[src/rtl/clk_div_bank_if.sv]
// Shared divider-programming port: one write strobe, channel select, ratio and
// high time, plus the write-rejected pulse returned by the divider bank.
interface clk_div_bank_if #(
  parameter int CH = 4,
  parameter int W  = 16,
  parameter int SW = (CH > 1) ? $clog2(CH) : 1
);
  logic          div_wr;
  logic [SW-1:0] div_sel;
  logic [W-1:0]  div_val;
  logic [W-1:0]  duty_val;
  logic          wr_err;

  modport master (output div_wr, div_sel, div_val, duty_val, input wr_err);
  modport slave  (input div_wr, div_sel, div_val, duty_val, output wr_err);
endinterface

[src/rtl/clk_div_bank.sv]
// Bank of independent programmable clock-enable dividers. New ratio/high-time
// settings sit in a shadow copy and are only taken on at a period boundary.
module clk_div_bank #(
  parameter int CH      = 4,
  parameter int W       = 16,
  parameter int DEF_DIV = 10
) (
  input  logic            clk,
  input  logic            reset,
  input  logic [CH-1:0]   en,
  clk_div_bank_if.slave   wr_bus,
  output logic [CH-1:0]   pend,
  output logic [CH-1:0]   o_clk,
  output logic [CH-1:0]   o_tick
);

  localparam int SW = (CH > 1) ? $clog2(CH) : 1;
  localparam logic [W-1:0]  DEF_N = W'(DEF_DIV);
  localparam logic [W-1:0]  DEF_H = W'(DEF_DIV / 2);
  localparam logic [SW:0]   CH_L  = (SW + 1)'(CH);

  logic [CH-1:0][W-1:0] cnt_q, cnt_d;
  logic [CH-1:0][W-1:0] act_n_q, act_n_d, act_h_q, act_h_d;
  logic [CH-1:0][W-1:0] sh_n_q, sh_n_d, sh_h_q, sh_h_d;
  logic [CH-1:0]        pend_q, pend_d, o_clk_q, o_clk_d, o_tick_q, o_tick_d;
  logic                 wr_err_q, wr_err_d;
  logic                 wr_ok;
  logic [CH-1:0]        wr_hit, wrap;

  // A wrap and a write on the same edge: the wrap consumes the old shadow
  // while the new write lands in the shadow and stays pending.
  always_comb begin
    wr_ok    = (wr_bus.div_val >= W'(2)) && (wr_bus.duty_val <= wr_bus.div_val)
               && ({1'b0, wr_bus.div_sel} < CH_L);
    wr_err_d = wr_bus.div_wr && !wr_ok;
    cnt_d    = cnt_q;
    act_n_d  = act_n_q;
    act_h_d  = act_h_q;
    sh_n_d   = sh_n_q;
    sh_h_d   = sh_h_q;
    pend_d   = pend_q;
    o_clk_d  = '0;
    o_tick_d = '0;
    wr_hit   = '0;
    wrap     = '0;
    for (int i = 0; i < CH; i++) begin
      wr_hit[i] = wr_bus.div_wr && wr_ok && (wr_bus.div_sel == SW'(i));
      wrap[i]   = en[i] && (cnt_q[i] >= act_n_q[i] - W'(1));
      if (wrap[i] && pend_q[i]) begin
        act_n_d[i] = sh_n_q[i];
        act_h_d[i] = sh_h_q[i];
      end
      if (wr_hit[i]) begin
        sh_n_d[i] = wr_bus.div_val;
        sh_h_d[i] = wr_bus.duty_val;
      end
      pend_d[i] = wr_hit[i] || (pend_q[i] && !wrap[i]);
      if (!en[i])
        cnt_d[i] = act_n_q[i] - W'(1);
      else if (wrap[i])
        cnt_d[i] = '0;
      else
        cnt_d[i] = cnt_q[i] + W'(1);
      o_clk_d[i]  = en[i] && (cnt_d[i] >= act_n_d[i] - act_h_d[i]);
      o_tick_d[i] = wrap[i];
    end
  end

  always_ff @(posedge clk or negedge reset) begin
    if (!reset) begin
      cnt_q    <= {CH{DEF_N - W'(1)}};
      act_n_q  <= {CH{DEF_N}};
      act_h_q  <= {CH{DEF_H}};
      sh_n_q   <= {CH{DEF_N}};
      sh_h_q   <= {CH{DEF_H}};
      pend_q   <= '0;
      o_clk_q  <= '0;
      o_tick_q <= '0;
      wr_err_q <= 1'b0;
    end else begin
      cnt_q    <= cnt_d;
      act_n_q  <= act_n_d;
      act_h_q  <= act_h_d;
      sh_n_q   <= sh_n_d;
      sh_h_q   <= sh_h_d;
      pend_q   <= pend_d;
      o_clk_q  <= o_clk_d;
      o_tick_q <= o_tick_d;
      wr_err_q <= wr_err_d;
    end
  end

  assign pend          = pend_q;
  assign o_clk         = o_clk_q;
  assign o_tick        = o_tick_q;
  assign wr_bus.wr_err = wr_err_q;

endmodule

[src/flat_wrapper.sv]
// flat-port wrapper written by rule: the top's interface ports become plain ports
module clk_div_bank_flat 
#(
  parameter int CH      = 4,
  parameter int W       = 16,
  parameter int DEF_DIV = 10
)
  (clk, reset, en, pend, o_clk, o_tick, wr_bus_div_wr, wr_bus_div_sel, wr_bus_div_val, wr_bus_duty_val, wr_bus_wr_err);
  clk_div_bank_if #(.CH(CH), .W(W)) wr_bus_i ();
  input  logic clk;
  input  logic reset;
  input  logic [CH-1:0] en;
  output logic [CH-1:0] pend;
  output logic [CH-1:0] o_clk;
  output logic [CH-1:0] o_tick;
  input wire logic [$bits(wr_bus_i.div_wr)-1:0] wr_bus_div_wr;
  input wire logic [$bits(wr_bus_i.div_sel)-1:0] wr_bus_div_sel;
  input wire logic [$bits(wr_bus_i.div_val)-1:0] wr_bus_div_val;
  input wire logic [$bits(wr_bus_i.duty_val)-1:0] wr_bus_duty_val;
  output wire logic [$bits(wr_bus_i.wr_err)-1:0] wr_bus_wr_err;
  assign wr_bus_i.div_wr = wr_bus_div_wr;
  assign wr_bus_i.div_sel = wr_bus_div_sel;
  assign wr_bus_i.div_val = wr_bus_div_val;
  assign wr_bus_i.duty_val = wr_bus_duty_val;
  assign wr_bus_wr_err = wr_bus_i.wr_err;
  clk_div_bank #(.CH(CH), .W(W), .DEF_DIV(DEF_DIV)) u_core (.clk(clk), .reset(reset), .en(en), .wr_bus(wr_bus_i), .pend(pend), .o_clk(o_clk), .o_tick(o_tick));
endmodule
[config.mk]
export PLATFORM = ihp-sg13g2
export DESIGN_NAME = clk_div_bank_flat
export DESIGN_NICKNAME = d
export VERILOG_FILES = /design/src/rtl/clk_div_bank_if.sv /design/src/rtl/clk_div_bank.sv /design/src/flat_wrapper.sv
export SDC_FILE = /design/constraint.sdc
export NUM_CORES = 1
export LEC_CHECK = 0
export BUFFER_PORTS_ARGS = -buffer_cell sg13g2_buf_1
export CAP_MARGIN = 10
export CORE_MARGIN = 24
export CORE_UTILIZATION = 60
export CTS_BUF_LIST = sg13g2_buf_4 sg13g2_buf_8
export CTS_CLUSTER_SIZE = 5
export DETAILED_ROUTE_END_ITERATION = 8
export GPL_ROUTABILITY_DRIVEN = 0
export PLACE_DENSITY_LB_ADDON = 0.08
export RECOVER_POWER = 25
export SLEW_MARGIN = 5
export SYNTH_ARGS = -nofsm -noshare
export SYNTH_HDL_FRONTEND = slang
export SYNTH_SLANG_ARGS = --single-unit
export TNS_END_PERCENT = 1
[constraint.sdc]
create_clock -name clk -period 3.8 [get_ports clk]
set_input_delay 0.38 -clock clk [delete_from_list [all_inputs] [get_ports clk]]
set_output_delay 0.38 -clock clk [all_outputs]
set_load 0.01 [all_outputs]
# Word-level counts from Yosys, hierarchy flattened
# Index checks and enable logic that the tools add are counted.
# Widths: inputs -> output; s select.
[word_totals]
register_bits = 333
latch_bits = 0
mem_bits_rw = 0
rom_bits = 0
input_bits = 41
output_inout_bits = 13
wordCells = 98
memories = 0
[op_classes]
addsub = 12
n_mul = 0
div = 0
magnitude_cmp = 10
eq_ne = 3
shifts = 0
n_mux = 16
bitwise = 0
n_reduce_logical = 33
[op_table]
columns = ["cell", "n"]
rows = [
  ["$mux 16", 16],
  ["$ge 16x16->1", 8],
  ["$add 16x1->16 const B", 4],
  ["$sub 16x1->16 const B", 4],
  ["$sub 16x16->16", 4],
  ["$logic_and 1x1->1", 23],
  ["$ge 16x2->1 const B", 1],
  ["$le 16x16->1", 1],
  ["$logic_not 1->1", 5],
  ["$eq 2x2->1 const B", 2],
  ["$logic_or 1x1->1", 4],
  ["$eq 2x1->1 const B", 1],
  ["$logic_not 2->1", 1],
]

# Logic depth before layout (Yosys ltp)
# Gate-level depths: netlist (run 1).
[depth]
depth_word = 8
ltp_mapped = 31

# Least setup slack after synthesis (run 1)
# OpenSTA, ideal clock, no wires.
[synth_path]
path_type = "register -> register"
startpoint = "register u_core.act_n_q[36] (netlist bit)"
endpoint = "register u_core.o_clk_q[2], in the netlist u_core.o_clk[2]"
setup_ns = 0.122
t_arrival_ns = 3.300
t_required_ns = 3.678
slack_ns = 0.378
stages_incl_launch_ff = 31
n_path_buf = 9
synth_period_minus_slack_ns = 3.422
path_cell_list = "dfrbpq_1 buf_16 nor4_2 nand4_1 buf_4 or2_1 buf_1 a22oi_1 nand4_1 buf_4 o21ai_1 o21ai_1 buf_4 or4_1 buf_4 nand3_1 buf_4 nand3_1 buf_4 a221oi_1 a22oi_1 a221oi_1 a21o_1 buf_8 o21ai_1 xor2_1 o21ai_1 o21ai_1 o21ai_1 and2_1 o21ai_1"
[synth_via]
elab_chain_len = 8
[synth_lines]
columns = ["item", "line_no", "rtl"]
rows = [
  ["from (decl)", "clk_div_bank.sv:23", "logic [CH-1:0][W-1:0] act_n_q, act_n_d, act_h_q, act_h_d;"],
  ["from (signal assigned)", "clk_div_bank.sv:72", "act_n_q <= {CH{DEF_N}};"],
  ["from (signal assigned)", "clk_div_bank.sv:82", "act_n_q <= act_n_d;"],
  ["$sub 16x1->16", "clk_div_bank.sv:48, clk_div_bank.sv:59", ""],
  ["$ge 16x16->1", "clk_div_bank.sv:48", "wrap[i] = en[i] && (cnt_q[i] >= act_n_q[i] - W'(1));"],
  ["$logic_and 1x1->1", "clk_div_bank.sv:48", ""],
  ["$logic_and 1x1->1", "clk_div_bank.sv:49", "if (wrap[i] && pend_q[i]) begin"],
  ["$mux 16", "clk_div_bank.sv:49", ""],
  ["$sub 16x16->16", "clk_div_bank.sv:64", "o_clk_d[i] = en[i] && (cnt_d[i] >= act_n_d[i] - act_h_d[i]);"],
  ["$ge 16x16->1 (*)", "clk_div_bank.sv:64", ""],
  ["$logic_and 1x1->1 (*)", "clk_div_bank.sv:64", ""],
  ["via u_core.o_clk_d[2]", "clk_div_bank.sv:25", "logic [CH-1:0] pend_q, pend_d, o_clk_q, o_clk_d, o_tick_q, o_tick_d;"],
  ["to (signal assigned)", "clk_div_bank.sv:87", "o_clk_q <= o_clk_d;"],
  ["to (decl)", "clk_div_bank.sv:25", ""],
]
# Mark *: on every way through the listed nets, which the timed path passes. The rest lies on a longest branch.
# A chain may end at the register's enable or synchronous reset.

# Worst setup path in the final report (run 1)
[layout_path]
startpoint = "register u_core.act_n_q[38] (netlist bit)"
endpoint = "register u_core.o_clk_q[2], in the netlist u_core.o_clk[2]"
# Same word-level chain as after synthesis.

==> results of run 1 <==
cell type report:
class                   count  area [sq um]
inverters                 173           951
repair buffers            427          3440
multi-input cells        2130         23500
flip-flops and latches    333         16300
clock inverters             1          7.26
clock buffers              97          2290
fillers                  3635         25000
worst max-delay path by stage:
stage	endpoint	cells past startpoint	from
final	u_core.o_clk[2]$_DFF_PN0_	28	u_core.act_n_q[38]$_DFF_PN0_
after global routing	u_core.o_clk[2]$_DFF_PN0_	28	u_core.act_n_q[38]$_DFF_PN0_
after CTS	u_core.o_clk[2]$_DFF_PN0_	26	u_core.act_n_q[35]$_DFF_PN1_
after detailed placement	u_core.o_clk[2]$_DFF_PN0_	23	u_core.act_n_q[35]$_DFF_PN1_
after global placement	u_core.o_clk[0]$_DFF_PN0_	23	u_core.act_n_q[5]$_DFF_PN0_
after floorplan	u_core.o_clk[2]$_DFF_PN0_	30	u_core.act_n_q[36]$_DFF_PN0_
power breakdown:
| part | switching, mW | internal (mW) | total, mW |
|---|---|---|---|
| sequential | 0.863 | 6.58 | 7.45 |
| clock | 1.11 | 1.87 | 2.97 |
| combinational | 6.23 | 4.87 | 11.1 |
Yosys cell counts, types with 10 or more instances:
library cell and instances:
nor4_1 29, nor4_2 10, dfrbpq_1 333, o21ai_1 288, nand2_1 217, a21o_1 61
a221oi_1 80, buf_4 32, inv_1 171, xnor2_1 165, buf_1 296, nand4_1 42
nand3b_1 21, or2_1 35, a22oi_1 49, nor2_1 182, a21oi_1 177, mux2_1 217
and3_1 26, nor3_1 70, nand2b_1 106, buf_8 13, and2_1 72, xor2_1 66
nand3_1 97, buf_2 51, and4_1 14, nor2b_1 61
logic make-up after synthesis:
kind of cell / after synthesis
buf+inv: 566
flops: 333
mux: 217
xor+xnor: 231
simple gates: 1016
compound gates: 666
worst max-delay path, delay by kind of cell, from the launching register on:
family | cells | cell delay [ns]
buffers and inverters | 7 | 0.79
muxes | 1 | 0.12
xor gates and xnor gates | 1 | 0.15
AOI/OAI and AO/OA | 14 | 1.64
DFF | 1 | 0.19
and+or+nand+nor | 5 | 0.73
registers in the layout (all words and copies together) (netlist names):
name / flops
u_core.o_tick: 4
u_core.act_h_q: 64
u_core.act_n_q: 64
u_core.o_clk: 4
u_core.pend: 4
u_core.sh_n_q: 64
u_core.sh_h_q: 64
u_core.cnt_q: 64
u_core.wr_bus.wr_err: 1
timing repair:
item	4_1_cts	5_1_grt
pin swaps	20	104
endpoints found under the setup margin	4	4
setup buffers	19	98
resized for setup	7	79
hold buffers	0	0
hold endpoints to repair	0	0
metal layers:
| metal | vias to the layer above | track usage (%) |
|---|---|---|
| Metal1 | 10740 | - |
| Metal2 | 10200 | 27.2 |
| Metal3 | 827 | 18.1 |
| Metal4 | 17 | 0.735 |
| Metal5 | - | 0 |
cells in the final DEF, fill, tap and decap left out, drive strengths merged, types with 72 or more instances in the layout:
cell type and count:
a21oi 186, a221oi 80, and2 72, buf 524, dfrbpq 333, inv 174, mux2 217, nand2 220
nand2b 106, nand3 97, nor2 188, nor3 75, o21ai 288, xnor2 165
through the flow:
step,setup TNS [ns],hold slack [ns]
floorplan,0,0.263
global placement,0,0.285
detailed placement,-0.232,0.290
CTS,0,0.284
global route,-0.665,0.279
finish,0,0.291
==> results, run 1 <==
- The post-route worst setup slack is 0.0163 ns.
- TritonCTS created 84 clock buffers.
- The worst setup path is launched from a register.
- After detailed routing, the total wire length is 90.4 mm.
- In this run the critical register-to-register path is captured at u_core.o_clk[2]$_DFF_PN0_.
- The fraction of layout instances using a drive strength above 1 is 8.13%.
- The worst hold path passes through 2 cells.
- The worst hold path terminates at u_core.sh_h_q[31]$_DFFE_PN0P_.
- The area share of the largest cell type after synthesis is 37.1%.
- The routed wire length per instance is 28.6 um.
- After synthesis the netlist holds a flip-flop and latch count of 333.
- The maximum number of pins on one net before global-route repair is 17.
- The area fraction in compound gates after synthesis is 15.6%.
- The cell count after synthesis is 3029.
- After floorplanning, the core was divided into 70 placement rows.
- The hold violation total from the final report came to 0.
- The number of nets at the end of the flow is 3190.
- The clock-pin slew of the registers on the worst-case setup and hold paths is 0.03 ns.
- Input and output buffers added on the ports amount to 53.
- For this design, the sink count on the clock tree is 333.
- After synthesis, the cell types taking the most area are dfrbpq_1, mux2_1, o21ai_1.
- OpenSTA, run right after detailed placement, puts the worst setup slack at -0.160 ns.
- The number of non-filler instances in the completed layout is 3161.
- The max-fanout violation count was 1.
- The share of the yosys chip area belonging to registers is 37.1%.
- In this run the worst path has a maximum fanout of 5.
- The unique cell type count in the Yosys netlist is 38.
- By startpoint and endpoint, the worst setup path is classified as reg -> reg.
- The Metal2 wire length is 44.7 mm.
- The core area is 71500 sq um.
- In this run the tightest slew margin relative to its limit is 84.7%.
- The die height is 319 um.
- Clock tree synthesis selected as its root buffer the cell buf_8.
- The overall global routing resource usage is 11.3%.
- The start point of the worst min-delay path is u_core.sh_h_q[31]$_DFFE_PN0P_.
- The final setup violation count is 0.
- The run finished, with violations left.
- The top routing layer in use is Metal5.
- Multiplexer cells account for 8.96% of the synthesized area.
- The final reports fail on fanout limit.
- The total of warnings raised by yosys is 1.
- The post-synthesis xor/xnor area fraction is 7.63%.
- The area added between synthesis and finish is 5.72%.
- The via count of the first global-routing pass is 21080.
- For the pin with the worst max-slew slack, the measured transition is 0.383 ns.
- The worst clock skew on the final layout is 0.0142 ns.
- The number of well taps is 0.
- Setup repair after global routing could not meet its margin everywhere.
- The area after detailed placement is 42900 sq um.
- The mapped netlist covers 44000 sq um.
- Global routing finished with a remaining overflow of 0.
- The initial core utilization is 61.5%.
- The number of placed instances with taps included is 2946.
- The total vias in the final route is 21784.
- At the worst endpoint, the required time is 4.01 ns.
- Counting I/O delays and the setup requirement, the final critical path takes 3.78 ns.
- Summing all non-filler instances in the final layout gives an area of 46500 sq um.
- The area of the die is 102000 sq um.
- The power density over the cells is 463 nW/um^2.
- The remaining design rule violation count is 0.
- The worst hold path belongs to the class reg -> reg.
- Using the TritonRoute via totals, the vias-per-cell ratio works out to 6.89.
- The Metal4 wirelength from detailed routing is 5.39 mm.
- The first global-routing pass estimated 140 mm of wire.
- dfrbpq_1 takes more of the synthesized area than any other cell.
- The share of the clock period used by the worst path is 99.6%.
- The maximum VDD drop is 7.19 mV.
- The worst reg2reg path startpoint is u_core.act_n_q[38]$_DFF_PN0_.
- During I/O placement, the number of pins put on the boundary was 54.
- The final antenna-violating net count is 0.
- After the first detailed-routing iteration, the DRC count stood at 1360.
- The logic depth of the worst register-to-register path is 28.
- The register-to-register setup slack is 0.02 ns.
- The final number of max-transition violations is 0.
- Counting every net in the synthesized netlist gives 3070.
- For this design the static power due to leakage is 1830 nW.
- The design draws 21.5 mW.
- The floorplan step set the die width to 319 um.
- The most frequently used flop master after synthesis is dfrbpq_1.
- The number of antenna violations at the first check in global routing is 1.
- Static timing analysis puts the maximum clock frequency at 0.264 GHz.
- TritonCTS built the clock tree.
- The simple-gate share of the synthesized area is 20.8%.
- Across the run, the number of max-cap violations was 0.
- The utilization of the core after routing is 65.0%.
- 0 antenna diodes ended up in the layout.
- The most numerous cell type found on the critical path is o21ai_1.
- The clock insertion delay at the later pin of the skew report is 0.35 ns.
- CTS built an H-tree with a depth of 4.
- The number of detailed-routing iterations run before antenna repair is 5.
- Summed over all nets, the half-perimeter wirelength after detailed placement is 68.8 mm.
- In this design, the stage delay of the slowest critical-path cell is 0.22 ns.
- The mean area per synthesized cell is 14.5 sq um.
- On the critical path, the stage with the largest delay is an instance of nor4_2.
- The maximum buffer depth of the clock tree is 3.
- The Metal3 wire length is 40.3 mm.
- The endpoint kind of the worst setup timing path is a register.
- Data on the critical path arrives at its endpoint at 4.00 ns.
- The dominant combinational cell family by area after synthesis is simple AND/OR/NAND/NOR gates.
No activity file was read; power rests on OpenSTA's default activity.
==> run 2, diff against run 1 <==
REMOVE_ABC_BUFFERS = 1   (was unset)
==> run 2 against run 1 <==
  * The flow still finishes with violations (fanout limit)
  * Maximum frequency increased by 0.91%
  * Via count decreased by 1.5%
  * Critical path depth decreased by 1
  * Largest power group unchanged
==> results, run 2 (synthesis gave the netlist of run 1 again) <==
- The wire length reported by the detailed router is 89.8 mm.
- Dividing the detail-routed wire length by the instance count gives 28.6 um.
- The tightest slew margin relative to the limit is 83.4%.
- The area of the die is 102000 sq um.
- The half-perimeter wire length after detailed placement is 68.4 mm.
- Once placement completed, the tool counted placed cells totaling 2963.
- Dividing total power by cell area gives a power density of 460 nW/um^2.
- The post-route cell area is 46200 sq um.
- Input and output buffers added on the ports amount to 53.
- The die extent in x is 319 um.
- Setup repair after global routing could not meet its margin everywhere.
- Global routing used 26.5% of the available Metal2 tracks.
- The number of buffers created by CTS is 84.
- The tightest hold margin is 0.231 ns.
- For this block, the initial DRC count from the detailed router was 1542.
- The initial utilization of the core area, before any placement, comes to 61.5%.
- The number of well taps is 0.
- The finished layout holds 3143 standard cells, fillers aside.
- The run finished, with violations left.
- The final antenna-violating net count is 0.
- Measured in cells, the most critical reg-to-reg path has a length of 27.
- The total congestion overflow after global routing is 0.
- The maximum frequency from static timing analysis is 0.267 GHz.
- The worst setup path is launched from a register.
- The final reports fail on fanout limit.
- Global routing used 11.2% of the available tracks.
- In this run the number of H-tree levels came out at 4.
- The first global-routing pass estimated 138 mm of wire.
- The utilization of the core after routing is 64.6%.
- The Metal3 track utilization from global routing is 18.4%.
- The hold violation total from the final report came to 0.
- The tool flagged a number of max-cap violations equal to 0.
- Of all nets on the critical path, the largest fanout is 8.
- The cell at the root of the clock tree is buf_8.
- The final setup violation count is 0.
- The path class of the tightest hold or removal check is in -> reg.
- The endpoint kind of the worst setup timing path is a register.
- Dividing the final minimum period by the clock period gives 98.7%.
- The detailed-route vias per instance is 6.83.
- The maximum buffer depth of the clock tree is 3.
- The hold buffer count at CTS is 0.
- The max-fanout violation count is 1.
- The via count of the first global-routing pass came to 20753.
- The total vias in the final route is 21464.
- The most critical setup path has its startpoint at u_core.act_n_q[35]$_DFF_PN1_.
- The area after detailed placement is 43000 sq um.
- The critical path is of the reg -> reg type.
- The area added between synthesis and finish is 5.10%.
- The global routing stage identified its most utilized layer as Metal2.
- The register-to-register setup slack is 0.05 ns.
- The final number of max-transition violations was 0.
- The antenna diode instance count is 0.
- The number of fill cells is 3635.
- The delay of the slowest cell on the worst path is 0.27 ns.
- After detailed routing, the number of remaining DRC violations is 0.
- In this run the vertical extent of the chip is 319 um.
- The standby leakage power is 1850 nW.
- The core area is 71500 sq um.
- Pin placement for this block handled 54 I/O pins.
- The number of detailed-routing iterations run before antenna repair is 5.
- STA puts the critical path data required time at 4.02 ns.
- At the worst endpoint, the arrival time is 3.97 ns.
- The end of the worst register-to-register path is u_core.o_clk[2]$_DFF_PN0_.
- The most repeated library cell on the critical path is o21ai_1.
- The CTS tree is done.
- The maximum VDD drop is 9.04 mV.
- Counting every sink on the clock net gives 333.
- In this run the core area contains 70 standard-cell rows.
- After layout, the minimum clock period comes to 3.75 ns.
- The worst reg2reg path startpoint is u_core.act_n_q[35]$_DFF_PN1_.
- Global routing consumed, on the Metal4 layer, 0.623% of the routing resources.
- The start point of the worst min-delay path is wr_bus_div_wr.
- The library cell contributing the largest single delay on the critical path is a221oi_1.
- The slew at the pin closest to its max-slew limit is 0.417 ns.
- Leaving out fill and tap cells, the most frequent cells in the layout are buf_1, dfrbpq_1, o21ai_1.
- For the final database, setup skew stands at 0.0163 ns.
- The clock insertion delay at the later pin of the skew report is 0.35 ns.
- At the end of the flow, the number of nets in the layout was 3172.
- The timing endpoint of the critical path is u_core.o_clk[2]$_DFF_PN0_.
- In the final layout, the share of cells above drive strength 1 is 7.54%.
- The clock-pin slew of the registers on the worst-case setup and hold paths is 0.03 ns.
- The number of antenna violations at the first check in global routing came to 0.
- The maximum number of pins on one net before global-route repair is 17.
- The most common cell after layout, fill and taps aside is buf_1.
## run 2: worst min-delay path by stage
stage,to,slack (ns),cells after the start
6_report,u_core.wr_bus.wr_err$_DFF_PN0_,0.23,2
5_1_grt,u_core.wr_bus.wr_err$_DFF_PN0_,0.18,2
4_1_cts,u_core.wr_bus.wr_err$_DFF_PN0_,0.18,2
3_5_place_dp,u_core.act_h_q[23]$_DFF_PN0_,0.29,2
3_3_place_gp,u_core.sh_h_q[31]$_DFFE_PN0P_,0.29,2
2_1_floorplan,u_core.sh_h_q[31]$_DFFE_PN0P_,0.26,2
## run 2: area by class of cell
class / instances / area [sq um] / share of cell area (%)
clock buffer: 97 / 2290 / 4.95
clock inverter: 1 / 7.26 / 0.0157
inverter: 173 / 947 / 2.05
multi-input combinational: 2130 / 23400 / 50.6
sequential: 333 / 16300 / 35.3
timing repair buffer: 409 / 3240 / 7.02
## run 2: critical path, delay by kind of cell (launching register included)
| family | cells | cell delay [ns] |
|---|---|---|
| multiplexers | 1 | 0.15 |
| AND/OR/NAND/NOR | 10 | 1.35 |
| XOR/XNOR | 1 | 0.16 |
| flip-flops | 1 | 0.18 |
| AO/OA/AOI/OAI | 9 | 1.05 |
| buffers and inverters | 6 | 0.73 |
## run 2: metrics by stage
stage / total power [mW] / setup WS, ns / setup TNS [ns]
3_5_place_dp: 17.6 / -0.0520 / -0.0993
3_3_place_gp: 17.2 / 0.0468 / 0
2_1_floorplan: 14.9 / -0.563 / -1.52
4_1_cts: 20.6 / -0.0141 / -0.0141
5_1_grt: 22.6 / -0.224 / -0.664
6_report: 21.2 / 0.0504 / 0
## run 2: layer usage
layer | vias up | wire (um)
Metal1 | 10698 | -
Metal5 | - | 6
Metal2 | 9963 | 44200
Metal3 | 797 | 40700
Metal4 | 6 | 4900
## run 2: timing repair
| item | CTS | global route |
|---|---|---|
| setup buffers | 3 | 79 |
| endpoints found under the hold margin | 0 | 0 |
| gates cloned | 0 | 0 |
| pin swaps | 3 | 83 |
| setup endpoints to repair | 4 | 4 |
| gates resized for setup | 2 | 63 |
## run 2: power breakdown
part | total, mW | switching [mW] | internal (mW)
Combinational | 10.8 | 6.14 | 4.70
Sequential | 7.42 | 0.841 | 6.58
Clock | 2.98 | 1.11 | 1.87
Total | 21.2 | 8.09 | 13.1
==> run 3, diff against run 2 <==
BUFFER_PORTS_ARGS = unset   (was -buffer_cell sg13g2_buf_1)
DONT_BUFFER_PORTS = 1   (was unset)
==> run 3 against run 2 <==
  * The flow still finishes with violations (fanout limit)
  * Utilization fell by 1.6 points
  * Clock skew rose by 0.0010 ns
  * Maximum frequency decreased by 0.79%
  * Routed wire length fell by 2.4%
  * Final area fell by 2.5%
  * Worst hold slack lost 0.12 ns
  * Critical path type unchanged
==> results, run 3 (synthesis gave the netlist of run 1 again) <==
- The tightest hold margin is 0.112 ns.
- Summed over all nets, wire length on Metal3 after detailed routing comes to 40.1 mm.
- The endpoint kind of the worst setup timing path is a register.
- The total vias in the final route is 21001.
- In this run, CTS created clock tree buffers numbering 84.
- The via count of the first global-routing pass is 20401.
- The repair_antennas step left the layout with diodes totalling 0.
- For the worst setup path, the data arrival time is 4.00 ns.
- The maximum number of pins on one net before global-route repair is 334.
- The floorplan step defined a core boundary enclosing 71500 sq um.
- The number of placed instances with taps included is 2831.
- The area of the die is 102000 sq um.
- The kind of start point of the critical path is a register.
- The number of nets at the end of the flow is 3025.
- The register-to-register setup slack is 0.02 ns.
- For this run, the number of standard cells in the final layout without fillers is 2996.
- After clock tree synthesis, the clock-pin slew on the worst setup and hold paths is 0.03 ns.
- The slowest stage of the critical path belongs to the cell nor4_1.
- The required time of the critical path is 4.02 ns.
- Detailed placement ended at an HPWL of 64.3 mm.
- The delay of the slowest cell on the worst path is 0.34 ns.
- The hold violation total from the final report is 0.
- In the layout the commonest cells are dfrbpq_1, o21ai_1, nand2_1.
- The first global-routing pass estimated 136 mm of wire.
- The number of antenna violations at the first check in global routing was 0.
- The final antenna-violating net count is 0.
- The die is 319 um wide.
- Dividing the detail-routed wire length by the instance count gives 29.3 um.
- Setup violations remaining at the end of the flow were counted as 0.
- Buffers placed on the I/O ports in this run total 0.
- The most repeated library cell on the critical path is o21ai_1.
- The initial core utilization is 61.5%.
- After detailed routing, the number of remaining DRC violations is 0.
- The final number of max-transition violations is 0.
- For the worst-skew pair, the clock arrives at the later sink with an insertion delay of 0.35 ns.
- The highest fanout seen on the critical path is 8.
- In this run the count of I/O pins placed on the die edge is 54.
- The floorplan has 70 rows.
- For the pin with the worst max-slew slack, the measured transition is 0.724 ns.
- The number of well taps is 0.
- The worst path uses 99.5% of the clock period.
- The logic depth of the worst register-to-register path is 25.
- For this run, the top clock speed supported by timing is 0.265 GHz.
- The max-fanout violation count was 1.
- No sink is reached through more buffers than the 3 on the longest clock path.
- The die is 319 um tall.
- In this run the clock root is driven by a buf_8.
- The detailed router finished its first iteration with 1464 violations.
- Setup repair after global routing could not meet its margin everywhere.
- The worst clock skew on the final layout is 0.0174 ns.
- The number of levels in the clock H-tree is 4.
- The wire length reported by the detailed router is 87.7 mm.
- The detailed-route vias per instance is 7.01.
- For this block, wires on Metal2 add up to 42.1 mm.
- The tightest min-delay check is of the in -> reg type.
- The Metal4 wirelength from detailed routing is 5.42 mm.
- The tightest slew margin relative to the limit is 71.1%.
- Counting instances, the worst hold path has a depth of 1.
- The checks that failed: fanout limit.
- Across the run, the number of max-cap violations was 0.
- The flow ran to the end, but the final reports show violations.
- The area added between synthesis and finish is 2.44%.
- After global routing the overflow that remains totals 0.
- The most common cell after layout, fill and taps aside is dfrbpq_1.
- The first TritonRoute pass finished after 5 iterations.
- The fraction of layout instances using a drive strength above 1 is 6.91%.
- The TritonCTS sink count is 333.
- Global routing used 11.0% of the available tracks across all layers.
- The critical path class is reg -> reg.
- The CTS tree is done.
- The minimum period implied by the final worst setup slack is 3.78 ns.
==> run 3: cell type report <==
cell class	instances	area, sq um
repair buffers	262	2120
clock buffers	97	2290
inverters	173	945
multi-input cells	2130	23400
fillers	3680	26500
flip-flops and latches	333	16300
clock inverters	1	7.26
==> run 3: final timing paths <==
check | from | to
setup / recovery | u_core.act_n_q[34]$_DFF_PN0_ | u_core.o_clk[2]$_DFF_PN0_
hold / removal | wr_bus_duty_val[2] | u_core.sh_h_q[2]$_DFFE_PN1P_
setup reg to reg | u_core.act_n_q[34]$_DFF_PN0_ | u_core.o_clk[2]$_DFF_PN0_
hold reg to reg | u_core.act_h_q[23]$_DFF_PN0_ | u_core.act_h_q[23]$_DFF_PN0_
max in group asynchronous | reset | u_core.cnt_q[54]$_DFF_PN0_
min in group asynchronous | reset | u_core.sh_n_q[14]$_DFFE_PN0P_
==> run 3: layer usage <==
layer	vias up	part of all wire (%)	track usage (%)
Metal5	-	0.13	0
Metal4	19	6.2	0.739
Metal3	863	46	18.2
Metal2	9708	48	25.7
Metal1	10411	-	-
==> run 3: repair_timing <==
action,4_1_cts,5_1_grt
hold buffers,0,0
resized for setup,6,27
setup buffers,3,64
pin swaps,7,57
cloned,0,0
setup endpoints to repair,3,4
==> run 3: worst max-delay path, delay by kind of cell, from the launching register on <==
kind                   cells  cell delay [ns]
AND/OR/NAND/NOR            6             0.96
buffers and inverters      4             0.57
XOR/XNOR                   1             0.14
AO/OA/AOI/OAI             14             1.81
flip-flops                 1             0.19
==> run 3: through the flow <==
stage	worst slack, ns	TNS [ns]	util (%)	instance area (sq um)
2_1_floorplan	-0.563	-1.52	-	40500
3_3_place_gp	-0.0398	-0.0398	58.8	42000
3_5_place_dp	-0.205	-0.244	58.8	42000
4_1_cts	-0.00895	-0.00895	62.1	44400
5_1_grt	-0.262	-0.851	63.0	45000
6_report	0.0206	0	63.0	45000
Power of run 3 is not shown: default switching activity piles up to over one toggle a cycle in this logic, so the estimate is an artifact.
